==> src/rtl/mdu_pkg.sv <==
// Shared types and constants for the multi-cycle DIV/DIVU unit.
package mdu_pkg;

  localparam int DIV_WIDTH = 32;

  // Quotient reported for any divide by zero, signed or unsigned.
  localparam logic [DIV_WIDTH-1:0] DIV_BYZERO_QUO = '1;

  typedef enum logic [1:0] {
    IDLE = 2'd0,
    BUSY = 2'd1,
    DONE = 2'd2
  } div_state_t;

endpackage

==> src/rtl/mdu_div_step.sv <==
// One restoring division iteration: shift {rem,quo} left, trial-subtract, restore on borrow.
module mdu_div_step
  import mdu_pkg::*;
#(
  parameter int WIDTH = DIV_WIDTH
) (
  input  logic [WIDTH-1:0] rem_i,
  input  logic [WIDTH-1:0] quo_i,
  input  logic [WIDTH-1:0] divisor_i,
  output logic [WIDTH-1:0] rem_o,
  output logic [WIDTH-1:0] quo_o
);

  logic [WIDTH:0]   remShift;
  logic [WIDTH-1:0] diff;

  // The shifted remainder needs one extra bit; the difference always fits when it is kept.
  always_comb begin
    remShift = {rem_i, quo_i[WIDTH-1]};
    diff     = remShift[WIDTH-1:0] - divisor_i;
    if (remShift >= {1'b0, divisor_i}) begin
      rem_o = diff;
      quo_o = {quo_i[WIDTH-2:0], 1'b1};
    end else begin
      rem_o = remShift[WIDTH-1:0];
      quo_o = {quo_i[WIDTH-2:0], 1'b0};
    end
  end

endmodule

==> src/rtl/mdu_div_unit.sv <==
// Multi-cycle signed/unsigned divider beside the EX-stage ALU; stalls F/D/EX while busy.
// Optional MDU_DIV_EARLY_EXIT_EN: finish in one cycle when |a| < |b| and b != 0.
module mdu_div_unit
  import mdu_pkg::*;
#(
  parameter int WIDTH = DIV_WIDTH
) (
  input  logic             clk,
  input  logic             resetn,
  input  logic             start_i,
  input  logic             signed_i,
  input  logic [WIDTH-1:0] a_i,
  input  logic [WIDTH-1:0] b_i,
  input  logic             flush_i,
  output logic             stall_req_o,
  output logic             valid_o,
  output logic [WIDTH-1:0] quo_o,
  output logic [WIDTH-1:0] rem_o
);

  localparam int CNT_W = $clog2(WIDTH);

  div_state_t       state_q, state_d;
  logic [CNT_W-1:0] cnt_q, cnt_d;
  logic [WIDTH-1:0] rem_q, rem_d, quo_q, quo_d, dvsr_q, dvsr_d;
  logic [WIDTH-1:0] quoOut_q, quoOut_d, remOut_q, remOut_d;
  logic             sgn_q, sgn_d, aSign_q, aSign_d, bSign_q, bSign_d;
  logic             byZero_q, byZero_d;

  logic [WIDTH-1:0] absA, absB, stepRem, stepQuo;
  logic             negQ, negR;

  assign absA = (signed_i && a_i[WIDTH-1]) ? -a_i : a_i;
  assign absB = (signed_i && b_i[WIDTH-1]) ? -b_i : b_i;
  assign negQ = sgn_q & (aSign_q ^ bSign_q);
  assign negR = sgn_q & aSign_q;

  mdu_div_step #(.WIDTH(WIDTH)) u_step (
    .rem_i     (rem_q),
    .quo_i     (quo_q),
    .divisor_i (dvsr_q),
    .rem_o     (stepRem),
    .quo_o     (stepQuo)
  );

  // A flush leaves every register untouched except the state, so held results survive it.
  always_comb begin
    state_d  = state_q;
    cnt_d    = cnt_q;
    rem_d    = rem_q;
    quo_d    = quo_q;
    dvsr_d   = dvsr_q;
    quoOut_d = quoOut_q;
    remOut_d = remOut_q;
    sgn_d    = sgn_q;
    aSign_d  = aSign_q;
    bSign_d  = bSign_q;
    byZero_d = byZero_q;
    if (flush_i) begin
      state_d = IDLE;
    end else begin
      case (state_q)
        IDLE: begin
          if (start_i) begin
            state_d  = BUSY;
            cnt_d    = '0;
            rem_d    = '0;
            quo_d    = absA;
            dvsr_d   = absB;
            sgn_d    = signed_i;
            aSign_d  = a_i[WIDTH-1];
            bSign_d  = b_i[WIDTH-1];
            byZero_d = (b_i == '0);
`ifdef MDU_DIV_EARLY_EXIT_EN
            if ((b_i != '0) && (absA < absB)) begin
              state_d  = DONE;
              quoOut_d = '0;
              remOut_d = a_i;
            end
`endif
          end
        end
        BUSY: begin
          rem_d = stepRem;
          quo_d = stepQuo;
          cnt_d = cnt_q + 1'b1;
          // Divide by zero leaves rem=|a|, so the dividend-sign fix-up hands back a_i unchanged.
          if (cnt_q == CNT_W'(WIDTH - 1)) begin
            state_d  = DONE;
            quoOut_d = byZero_q ? '1 : (negQ ? -stepQuo : stepQuo);
            remOut_d = negR ? -stepRem : stepRem;
          end
        end
        DONE:    state_d = IDLE;
        default: state_d = IDLE;
      endcase
    end
  end

  always_ff @(posedge clk or negedge resetn) begin
    if (!resetn) begin
      state_q  <= IDLE;
      cnt_q    <= '0;
      rem_q    <= '0;
      quo_q    <= '0;
      dvsr_q   <= '0;
      quoOut_q <= '0;
      remOut_q <= '0;
      sgn_q    <= 1'b0;
      aSign_q  <= 1'b0;
      bSign_q  <= 1'b0;
      byZero_q <= 1'b0;
    end else begin
      state_q  <= state_d;
      cnt_q    <= cnt_d;
      rem_q    <= rem_d;
      quo_q    <= quo_d;
      dvsr_q   <= dvsr_d;
      quoOut_q <= quoOut_d;
      remOut_q <= remOut_d;
      sgn_q    <= sgn_d;
      aSign_q  <= aSign_d;
      bSign_q  <= bSign_d;
      byZero_q <= byZero_d;
    end
  end

  assign stall_req_o = !flush_i && (((state_q == IDLE) && start_i) || (state_q == BUSY));
  assign valid_o     = (state_q == DONE);
  assign quo_o       = quoOut_q;
  assign rem_o       = remOut_q;

endmodule

==> config.mk <==
export PLATFORM = ihp-sg13g2
export DESIGN_NAME = mdu_div_unit
export DESIGN_NICKNAME = d
export VERILOG_FILES = /design/src/rtl/mdu_pkg.sv /design/src/rtl/mdu_div_step.sv /design/src/rtl/mdu_div_unit.sv
export SDC_FILE = /design/constraint.sdc
export NUM_CORES = 1
export LEC_CHECK = 0
export BUFFER_PORTS_ARGS = -buffer_cell sg13g2_buf_2
export CAP_MARGIN = 20
export CORE_MARGIN = 24
export CORE_UTILIZATION = 60
export DETAILED_ROUTE_END_ITERATION = 16
export GPL_TIMING_DRIVEN = 0
export PLACE_DENSITY = 0.84
export SLEW_MARGIN = 10
export SYNTH_ARGS = -nofsm -noshare
export SYNTH_HDL_FRONTEND = slang
export SYNTH_SLANG_ARGS = --single-unit
==> constraint.sdc <==
create_clock -name clk -period 3.6 [get_ports clk]
set_input_delay 0.18 -clock clk [delete_from_list [all_inputs] [get_ports clk]]
set_output_delay 0.18 -clock clk [all_outputs]
set_load 0.005 [all_outputs]
==> results.txt, run 1 <==
The effective utilization at floorplan is 0.609, and the storage element area is 8380 sq um. Share of layout cells above drive strength 1: 0.132. The first detailed-routing pass ran for 5 iterations.

For this run, the number of standard cells in the final layout without fillers is 2,069. Register clock-pin slew on the reported worst setup and hold paths: 0.03 ns. Detailed routing placed a total of 5700 microns of wire on Metal4. The critical path is of the flip-flop to flip-flop type.

The layout filler cell count came out at 1,892. The worst ir drop on vdd was 4.81 mV; the number of H-tree levels was 5. The startpoint identified for the worst register-to-register timing path is dvsr_q[8]. In the routed layout, each cell is associated on average with a via count of 6.64.

The transition time at the pin with the least slew margin is 0.455 ns. The final critical-path share of the clock period is 0.960, and the final setup violation count is 0. Dominant register cell in the synthesized netlist: dfrbpq_1. For the final estimated routing congestion in global placement, the log shows 0.535. The number of cells on the worst reg-to-reg path is 24. The first global-routing pass estimated 91,400 microns of wire. The count of nets left with antenna violations once routing finished came out at 0. The flow ran to the end, but the final reports show violations.

The worst relative slew slack is 0.818, and the clock tree buffer depth is 3. For the final count of pins violating max slew, the log shows 0. The overall die width is 247 microns, and the total number of clock tree sinks is 171. The endpoint identified for the worst register-to-register timing path is rem_o[1]. The final reports fail on max-fanout violations. The run gives 12,973 as the number of global-route vias before repair. The max-fanout violation count came out at 1. Entering global routing, the biggest net connects 17 pins.

The per-cell routed wire length came out at 29.2 microns. In this run the register-to-register setup slack is 0.15 ns. The tools report the number of diodes added for antenna fixing as 0. The layout-stage area growth over the synthesis result came out at 15.3%. STA classifies the critical path startpoint as a flip-flop. For hold timing, the worst endpoint is dvsr_q[5]. The inserted tap cell count came out at 0.

The sequential share of the synthesized area is 0.352. The logs give 0.0141 ns for the largest clock skew in the final design and 60,400 microns for the total length of routed wires. The synthesized flop and latch total came out at 171. The number of nets in the synthesized netlist was 1,837; the number of placement rows was 52.

The number of clock buffers added by TritonCTS is 49. Area of the core: 39,100 sq um. Along the worst path, the maximum fanout reaches 8. For this run, the top clock speed supported by timing is 289 MHz.

After global routing the overflow that remains totals 0. The number of I/O port buffers came out at 121. The multi-input combinational cells in the finished layout cover a total of 12,800 sq um. The number of maximum-capacitance violations is 0. The final hold violation count was 0. Along the worst hold path, the cell count comes to 3. The tools report the top-level I/O count as 135. For the worst setup path, the data arrival time is 3.70 ns. For this block, the initial DRC count from the detailed router was 1,122.

Signal routing reaches up to Metal5. The DRC violation count after routing is 0, and the average instance area after synthesis is 13.5 sq um. The wire length the detailed router placed on Metal2 was 28,700 microns; the number of warnings reported in the yosys synthesis log was 1. The tools report the number of nets in the finished design as 2,129. After layout, the minimum clock period comes to 3.45 ns. Total power: 6.29 mW. The leakage power total is 910 nW. Data on the critical path is required at its endpoint by 3.84 ns.

The HPWL after detailed placement is 47,500 microns. The root buffer cell is buf_8. The floorplan die height was 247 microns; the area of the die was 61,100 sq um. STA classifies the critical path endpoint as a flip-flop. The routed length on Metal3 was 25,800 microns; the power density of the placed cells was 229 nW/um^2. The worst hold path begins at b_i[5].

In this run the worst hold path is classified as input port to flip-flop. TritonCTS built the clock tree. Clock latency on the worst-skew pair, taken at its later pin, is 0.38 ns.

Once placement completed, the tool counted placed cells totaling 1,997. The initial antenna violation count is 0, and the count of mapped cells out of synthesis is 1,768. The logs give 0.128 for the total routing resource utilization after global routing and 13,745 for the overall via count from detail_route.

Summing every instance area after synthesis gives 23,800 sq um. Counting distinct cell types in the post-synthesis netlist gives 35.
-- metrics by stage --
step	TNS (ns)	setup WS, ns	hold slack (ns)	area, sq um	utilization
2_1_floorplan	0	0.819	0.270	23800	-
3_5_place_dp	-10.23	-0.728	0.276	25700	0.658
5_1_grt	-0.0539	-0.0539	0.0125	27500	0.703
6_report	0	0.145	0.0384	27500	0.703
3_3_place_gp	0	0.275	0.271	24900	0.637
4_1_cts	0	0.00875	0.000627	27300	0.700
-- synthesized netlist by cell type (4+ instances only) --
master / n / area [sq um]
buf_2: 38 / 345
nor2b_1: 45 / 408
nand2b_1: 47 / 426
xnor2_1: 96 / 1390
buf_4: 17 / 247
buf_8: 9 / 212
nand3b_1: 10 / 127
xor2_1: 80 / 1160
nor3_2: 5 / 81.6
buf_1: 147 / 1070
dfrbpq_1: 171 / 8380
or4_1: 9 / 131
or3_1: 6 / 76.2
and4_1: 10 / 145
nand2_1: 191 / 1390
and3_1: 14 / 178
nand4_1: 23 / 250
and2_1: 28 / 254
or2_1: 26 / 236
a21o_1: 23 / 292
a221oi_1: 26 / 377
inv_1: 103 / 561
mux2_1: 13 / 236
nand3_1: 40 / 363
a22oi_1: 39 / 423
nor4_2: 10 / 218
a21oi_1: 123 / 1120
nor3_1: 42 / 381
nor2_1: 165 / 1200
o21ai_1: 177 / 1610
buf_16: 4 / 181
nor4_1: 27 / 294
-- flip-flops by register name, summed over array words and instances (netlist names) --
| signal | count |
|---|---|
| aSign_q | 1 |
| rem_q | 32 |
| quo_o | 32 |
| dvsr_q | 32 |
| byZero_q | 1 |
| rem_o | 32 |
| bSign_q | 1 |
| sgn_q | 1 |
| quo_q | 32 |
| cnt_q | 5 |
| state_q | 2 |
-- power by group --
group	switching (mW)	internal, mW
Sequential	0.0705	2.77
Combinational	0.866	0.585
Clock	0.669	1.33
-- worst max path at each step --
stage                          from         to  slack (ns)  cells past startpoint
after CTS                 dvsr_q[7]   rem_o[1]       0.009                     25
after global placement     rem_q[4]   rem_o[1]        0.27                     19
after detailed placement  dvsr_q[5]   rem_o[1]       -0.73                     25
after floorplan           dvsr_q[9]  rem_o[31]        0.82                     22
final                     dvsr_q[8]   rem_o[1]        0.15                     24
after global routing      dvsr_q[8]   rem_o[1]       -0.05                     24
-- final cells by class --
class	count	area share
plain buffers	215	0.0751
clock buffers	49	0.0548
clock inverters	11	0.00218
inverters	103	0.0204
multi-input cells	1279	0.468
flip-flops and latches	171	0.305
repair buffers	241	0.0746
-- worst max-delay path: stages (launching register included) --
cell and delay (ns):
dfrbpq_1 0.18, buf_8 0.08, buf_1 0.13, nor2b_1 0.13
nor4_2 0.22, nand4_1 0.14, or3_1 0.16, buf_4 0.09
a21o_2 0.15, a221oi_1 0.17, buf_4 0.16, buf_16 0.07
buf_4 0.13, buf_2 0.12, buf_4 0.13, buf_2 0.10
buf_2 0.12, buf_2 0.12, buf_4 0.15, buf_4 0.13
buf_8 0.10, nand2_1 0.06, xor2_1 0.13, xor2_1 0.23
o21ai_1 0.11
-- what timing repair did --
| action | CTS | global route |
|---|---|---|
| endpoints found under the hold margin | 3 | 0 |
| endpoints found under the setup margin | 34 | 19 |
| pin swaps | 3 | 8 |
| setup buffers | 1 | 8 |
| resized for setup | 10 | 11 |
| hold buffers | 3 | 0 |
-- cell families after synthesis --
logic type	synth area share
and+or+nand+nor	0.260
muxes	0.00991
xor gates and xnor gates	0.107
DFF	0.352
buffers and inverters	0.110
AOI/OAI and AO/OA	0.161
-- routing by layer --
metal / vias up / track usage
Metal2: 6325 / 0.312
Metal1: 6571 / -
Metal3: 825 / 0.197
Metal4: 24 / 0.0147
Metal5: - / 0
-- layout by cell type (no fill, tap or decap), types with 6 or more instances in the layout --
| cell type | count |
|---|---|
| nor2b_1 | 45 |
| nand3_1 | 40 |
| or2_1 | 26 |
| a22oi_1 | 39 |
| nand2b_1 | 47 |
| nor4_1 | 25 |
| inv_1 | 114 |
| o21ai_1 | 177 |
| a21o_1 | 23 |
| nand4_1 | 23 |
| and3_1 | 14 |
| and4_1 | 10 |
| buf_8 | 43 |
| and2_1 | 28 |
| buf_1 | 251 |
| or3_1 | 6 |
| or4_1 | 9 |
| nor3_1 | 41 |
| a221oi_1 | 26 |
| xor2_1 | 80 |
| nor3_2 | 6 |
| buf_4 | 21 |
| dfrbpq_1 | 171 |
| nor4_2 | 12 |
| nor2_1 | 165 |
| mux2_1 | 13 |
| a21oi_1 | 123 |
| nand3b_1 | 10 |
| buf_2 | 167 |
| buf_16 | 20 |
| xnor2_1 | 96 |
| nand2_1 | 191 |
No activity file was read; power rests on OpenSTA's default activity.
==> inputs of run 2 (changes only) <==
PLACE_DENSITY = 0.92   (was 0.84)
TNS_END_PERCENT = 100   (was not set)
==> run 2 against run 1 <==
- the run still ends with max-fanout violations unresolved
- sequential share of layout area shrank 0.068 points
- setup slack worse by 0.021 ns
- highest routed layer unchanged
- clock skew is essentially flat
- cell count is 0.34% higher
- sequential power barely moved
- first-iteration DRC count up 32%
- die area is the same
==> results.txt, run 2 (synthesis gave the netlist of run 1 again) <==
The tools report the startpoint class of the critical path as a flip-flop (unchanged). The total number of clock tree sinks is 171 (unchanged). The maximum fanout count along the critical path was 8 (unchanged); the layout filler cell count was 1,763 (was 1,892).

Final count of pins violating max slew: 0 (unchanged). The DRC violation count after routing is 0 (unchanged), and the leakage power total is 928 nW (was 910 nW). The run gives 39,100 sq um (unchanged) as the area of the core. The final critical delay including setup and external delays came out at 3.48 ns (was 3.45 ns).

The run gives 0 (unchanged) as the number of maximum-capacitance violations. Launching element of the worst setup path: dvsr_q[7] (was dvsr_q[8]). The most common cell after layout, fill and taps aside is buf_1 (unchanged). The run gives 94,400 microns (was 91,400 microns) as the first-pass GRT wire length. The kind of end point of the critical path was a flip-flop (unchanged).

The share of layout cells above drive strength 1 is 0.137 (was 0.132), and the total CTS buffers is 49 (unchanged). The clock network latency to the later pin of the worst-skew pair came out at 0.38 ns (about the same). Floorplan die height: 247 microns (unchanged). The flow ran to the end, but the final reports show violations. Worst flop-to-flop path startpoint: dvsr_q[7] (was dvsr_q[8]).

The tools report the clock tree buffer depth as 3 (unchanged). The register clock-pin slew on the reported worst setup and hold paths was 0.03 ns (about the same). The per-cell routed wire length works out to 30.5 microns (was 29.2 microns). Violations in the final reports: max-fanout violations (unchanged).

The wire length on Metal4 was 8800 microns (was 5700 microns). The required time of the critical path was 3.85 ns (was 3.84 ns). Worst path cell trace: buf_8, buf_2, nor2b_1, nor4_2, buf_1, buf_1, nand3_1, a21o_1, buf_2, nand3_1, a221oi_1, or2_1, buf_2, buf_2, buf_4, nor2_1, xnor2_1, nand4_1, buf_2, nor3_2, nand3_1, buf_4, mux2_1, nand3_1 (was buf_8, buf_1, nor2b_1, nor4_2, nand4_1, or3_1, buf_4, a21o_2, a221oi_1, buf_4, buf_16, buf_4, buf_2, buf_4, buf_2, buf_2, buf_2, buf_4, buf_4, buf_8, nand2_1, xor2_1, xor2_1, o21ai_1). The root buffer cell is buf_8 (unchanged). The power density of the placed cells works out to 230 nW/um^2 (was 229 nW/um^2). Total routing resource utilization after global routing: 0.132 (was 0.128). The startpoint of the tightest hold check path is b_i[6] (was b_i[5]). The wire length the detailed router placed on Metal2 was 28,700 microns (about the same). TritonCTS built the clock tree.

The total length of routed wires was 63,300 microns (was 60,400 microns). The final setup violation count came out at 0 (unchanged). The count of antenna-violating nets left after detailed routing is 0 (unchanged). The transition time at the pin with the least slew margin came out at 0.358 ns (was 0.455 ns).

The final estimated routing congestion in global placement is 0.549 (was 0.535). Type of the worst setup path: flip-flop to flip-flop (unchanged). The overall via count from detail_route was 14,437 (was 13,745); the inserted tap cell count was 0 (unchanged).

The number of placement rows is 52 (unchanged). The overflow left after global routing came out at 0 (unchanged). The number of I/O port buffers was 121 (unchanged); the maximum clock frequency was 288 MHz (was 289 MHz). The largest stage delay on the critical path came out at 0.25 ns (was 0.23 ns). The most frequent cell on the critical path was buf_2 (was buf_4). The number of buffer and inverter instances along the worst setup path came out at 10 (was 14). The worst ir drop on vdd came out at 4.99 mV (was 4.81 mV). Most used cells in the layout excluding fill and tap cells: 253 x buf_1, 191 x nand2_1, 177 x o21ai_1 (was 251 x buf_1, 191 x nand2_1, 177 x o21ai_1).

Count of placed standard cells including taps: 1,998 (was 1,997). The layout-stage area growth over the synthesis result works out to 15.6% (was 15.3%). For the tightest hold margin, the log shows 0.0422 ns (was 0.0384 ns). Routed length on Metal3: 25,500 microns (was 25,800 microns).

The overall die width was 247 microns (unchanged); the first-pass detailed-route iteration total was 5 (unchanged). The final hold violation count came out at 0 (unchanged). The cell type of the slowest stage on the worst timing path is nor2b_1 (was xor2_1). The area of the die came out at 61,100 sq um (unchanged). The number of standard cells in the layout, taps in and fillers out was 2,076 (was 2,069).

The logs give 0.857 (was 0.818) for the worst relative slew slack and 0 (unchanged) for the initial antenna violation count. Type of the worst min-delay path: input port to flip-flop (unchanged). The number of diodes added for antenna fixing was 0 (unchanged); the mean number of vias per cell was 6.95 (was 6.64).

The maximum number of pins on one net before global-route repair is 17 (unchanged), and the effective utilization at floorplan is 0.609 (unchanged). The final critical-path share of the clock period works out to 0.965 (was 0.960). The category of cells accounting for the largest share of critical-path delay is buffers and inverters (unchanged). The max-fanout violation count was 1 (unchanged). The tools report the number of nets in the finished design as 2,136 (was 2,129). The top-level I/O count is 135 (unchanged), and the HPWL after detailed placement is 47,700 microns (was 47,500 microns). The logs give 1,476 (was 1,122) for the starting DRC count in detailed routing and 13,167 (was 12,973) for the number of global-route vias before repair. The logs give 5 (unchanged) for the number of H-tree levels and 3.72 ns (was 3.70 ns) for the worst endpoint data arrival time.

The largest clock skew in the final design is 0.0144 ns (was 0.0141 ns), and the total power is 6.34 mW (was 6.29 mW).
==> run 2: path summary, 6_finish.rpt <==
path,to,slack [ns],cells after the start
hold / removal,dvsr_q[6],0.04,3
max in group asynchronous,cnt_q[4],2.52,5
setup / recovery,rem_o[31],0.12,24
setup reg to reg,rem_o[31],0.12,24
hold reg to reg,rem_o[21],0.28,2
min in group asynchronous,dvsr_q[25],0.35,3
==> run 2: tightest hold or removal path, stage by stage <==
cell and delay, ns:
buf_2 0.06, xnor2_1 0.08, a21oi_1 0.05
==> run 2: per-stage QoR <==
step / worst slack (ns) / instance area [sq um] / TNS (ns) / util
after detailed placement: -0.338 / 25700 / -2.38 / 0.658
after floorplan: 0.819 / 23800 / 0 / -
after CTS: -0.00136 / 27300 / -0.00136 / 0.700
after global routing: -0.00737 / 27500 / -0.0107 / 0.704
after global placement: 0.243 / 24900 / 0 / 0.637
final: 0.125 / 27500 / 0 / 0.704
==> run 2: final cells by class <==
class | count | area [sq um] | share of cell area
buffer | 214 | 2050 | 0.0745
clock buffer | 49 | 1500 | 0.0547
clock inverter | 11 | 59.9 | 0.00218
inverter | 103 | 561 | 0.0204
multi-input combinational | 1279 | 12900 | 0.468
sequential | 171 | 8380 | 0.304
timing repair buffer | 249 | 2100 | 0.0762
==> run 2: routing by layer <==
layer | share of wire | track usage
Metal2 | 0.45 | 0.335
Metal3 | 0.40 | 0.192
Metal4 | 0.14 | 0.0190
Metal5 | 0.0049 | 0
==> run 2: report_power, final <==
group,internal (mW),total (mW),switching (mW)
clock network,1.33,2.00,0.667
logic,0.590,1.50,0.905
registers,2.77,2.85,0.0759
total,4.69,6.34,1.65
==> run 2: what timing repair did <==
item | 4_1_cts | 5_1_grt
endpoints found under the setup margin | 20 | 26
hold buffers | 1 | 1
setup buffers | 3 | 13
resized for setup | 8 | 22
hold endpoints to repair | 1 | 1
pin swaps | 2 | 15
==> inputs of run 3 (changes only) <==
PLACE_DENSITY = not set   (was 0.92)
PLACE_DENSITY_LB_ADDON = 0.25   (was not set)
==> run 3 against run 2 <==
- the flow still finishes with violations (max-fanout violations)
- total power shrank 0.73%
- setup slack gained 0.061 ns
- maximum frequency grew 1.8%
- combinational power shrank 3%
==> results.txt, run 3 (synthesis gave the netlist of run 1 again) <==
The logs give 0 ns (unchanged) for the total negative setup slack and 29,300 microns (was 28,700 microns) for the wire length the detailed router placed on Metal2. The first-pass GRT wire length was 91,500 microns (was 94,400 microns); the largest clock skew in the final design was 0.00904 ns (was 0.0144 ns). The tools report the number of global-route vias before repair as 12,992 (was 13,167). For the total routing resource utilization after global routing, the log shows 0.128 (was 0.132). Number of buffer and inverter instances along the worst setup path: 10 (unchanged). The mean number of vias per cell was 6.60 (was 6.95). The run gives 0 (unchanged) as the overflow left after global routing. The logs give 171 (unchanged) for the total number of clock tree sinks and 39,100 sq um (unchanged) for the area of the core. The transition time at the pin with the least slew margin works out to 0.418 ns (was 0.358 ns).

The HPWL after detailed placement was 47,600 microns (was 47,700 microns). The tools report the number of nets in the finished design as 2,129 (was 2,136). The power density of the placed cells was 229 nW/um^2 (was 230 nW/um^2); the number of I/O port buffers was 121 (unchanged).

The share of layout cells above drive strength 1 is 0.134 (was 0.137), and the top-level I/O count is 135 (unchanged). The run gives 27,500 sq um (about the same) as the final non-filler cell area. The category of cells accounting for the largest share of critical-path delay was buffers and inverters (unchanged). The tools report the number of H-tree levels as 5 (unchanged).

For the total power, the log shows 6.29 mW (was 6.34 mW). The DRC violation count after routing is 0 (unchanged). The flow ran to the end, but the final reports show violations. The most common cell after layout, fill and taps aside is buf_1 (unchanged). The floorplan die height came out at 247 microns (unchanged). Kind of end point of the critical path: a flip-flop (unchanged). The logs give 6.21 mV (was 4.99 mV) for the worst ir drop on vdd and 13,647 (was 14,437) for the overall via count from detail_route. The layout-stage area growth over the synthesis result is 15.3% (was 15.6%). For the max-fanout violation count, the log shows 1 (unchanged). The run gives 3.85 ns (about the same) as the required time of the critical path.

The initial antenna violation count was 1 (was 0). The count of antenna-violating nets left after detailed routing is 0 (unchanged). The logs give 0.38 ns (about the same) for the clock network latency to the later pin of the worst-skew pair and 0 (unchanged) for the final count of pins violating max slew. The number of placement rows is 52 (unchanged), and the maximum clock frequency is 293 MHz (was 288 MHz). The tools report the final estimated routing congestion in global placement as 0.551 (was 0.549). TritonCTS built the clock tree.

The total length of routed wires came out at 60,600 microns (was 63,300 microns). The utilization after layout is 0.703 (was 0.704). The run gives 0 (unchanged) as the number of diodes added for antenna fixing. The run gives 0.609 (unchanged) as the effective utilization at floorplan. For the standard cell area after detailed placement, the log shows 25,700 sq um (about the same). The overall die width was 247 microns (unchanged).

Type of the worst min-delay path: input port to flip-flop (unchanged). Cell type of the slowest stage on the worst timing path: and4_1 (was nor2b_1). The final critical delay including setup and external delays came out at 3.41 ns (was 3.48 ns). The startpoint class of the critical path was a flip-flop (unchanged). The tools report the final hold violation count as 0 (unchanged). The run gives 0 (unchanged) as the inserted tap cell count. The worst endpoint data arrival time was 3.66 ns (was 3.72 ns). The maximum fanout count along the critical path was 8 (unchanged); the per-cell routed wire length was 29.3 microns (was 30.5 microns). The final setup violation count is 0 (unchanged). Most frequent cell on the critical path: buf_4 (was buf_2). The largest stage delay on the critical path is 0.24 ns (was 0.25 ns), and the number of maximum-capacitance violations is 0 (unchanged). The starting DRC count in detailed routing was 1,114 (was 1,476). The register clock-pin slew on the reported worst setup and hold paths was 0.03 ns (about the same). For the total CTS buffers, the log shows 49 (unchanged). The first-pass detailed-route iteration total is 5 (unchanged). The routed length on Metal3 came out at 26,900 microns (was 25,500 microns). The type of the worst setup path was flip-flop to flip-flop (unchanged). Most used cells in the layout excluding fill and tap cells: 248 x buf_1, 191 x nand2_1, 177 x o21ai_1 (was 253 x buf_1, 191 x nand2_1, 177 x o21ai_1). The tools report the clock tree buffer depth as 3 (unchanged). The run gives 4350 microns (was 8800 microns) as the wire length on Metal4. Worst path cell trace: buf_8, buf_2, nor2b_1, o21ai_1, a221oi_1, buf_1, or3_1, buf_4, a21o_2, a221oi_1, buf_4, buf_16, buf_4, o21ai_1, a221oi_1, and4_1, buf_8, nand4_1, buf_4, nor3_2, nand3_1, buf_4, mux2_1, nand3_1 (was buf_8, buf_2, nor2b_1, nor4_2, buf_1, buf_1, nand3_1, a21o_1, buf_2, nand3_1, a221oi_1, or2_1, buf_2, buf_2, buf_4, nor2_1, xnor2_1, nand4_1, buf_2, nor3_2, nand3_1, buf_4, mux2_1, nand3_1). The tools report the root buffer cell as buf_8 (unchanged). The tools report the leakage power total as 899 nW (was 928 nW). Violations in the final reports: max-fanout violations (unchanged). The tools report the area of the die as 61,100 sq um (unchanged). The final critical-path share of the clock period came out at 0.948 (was 0.965). The maximum number of pins on one net before global-route repair is 17 (unchanged), and the worst relative slew slack is 0.833 (was 0.857).
run 3: cell types whose count changed in the layout (fill, tap and decap cells not counted), moves of 2 or more:
cell     before  now
buf_8        42   44
buf_1       253  248
buf_2       174  171
nor2b_1      42   44
nor2b_2       5    3
run 3: timing repair:
item,in CTS,in global routing
hold buffers,0,1
hold endpoints to repair,0,1
pin swaps,4,14
endpoints found under the setup margin,32,25
gates resized for setup,11,17
setup buffers,3,9
run 3: routing by layer:
metal,share of wire,vias up,track usage
Metal3,0.44,666,0.201
Metal2,0.48,6384,0.319
Metal1,-,6580,-
Metal5,0.0015,-,0
Metal4,0.072,17,0.00572
run 3: cell type report:
type                       instances  area, sq um
fill                            1938        11600
timing repair buffer             241         2050
buffer                           215         2060
inverter                         103          561
sequential                       171         8380
clock buffer                      49         1500
multi-input combinational       1279        12800
clock inverter                    11         59.9
run 3: worst paths after layout:
kind | start | to | slack (ns) | cells after the start
worst max register to register | rem_q[0] | rem_o[31] | 0.19 | 24
worst min-delay path | b_i[0] | dvsr_q[0] | 0.02 | 3
worst min register to register | rem_o[13] | rem_o[13] | 0.28 | 2
max in group asynchronous | resetn | quo_o[0] | 2.32 | 6
worst max-delay path | rem_q[0] | rem_o[31] | 0.19 | 24
min in group asynchronous | resetn | rem_q[16] | 0.28 | 2
run 3: power breakdown:
group	switching [mW]	internal (mW)	total, mW
clock	0.673	1.33	2.00
combinational	0.864	0.587	1.45
sequential	0.0684	2.77	2.84
run 3: worst min-delay path: stages:
cell and delay [ns]:
buf_2 0.08, nand2_1 0.05, o21ai_1 0.04
run 3: metrics by stage:
step,hold WS (ns),std cells,setup slack (ns)
6_report,0.0212,2069,0.186
5_1_grt,0.000388,2069,-0.0157
4_1_cts,0.00279,2059,0.0188
3_5_place_dp,0.277,1996,-0.670
3_3_place_gp,0.272,1889,0.214
2_1_floorplan,0.270,1768,0.819
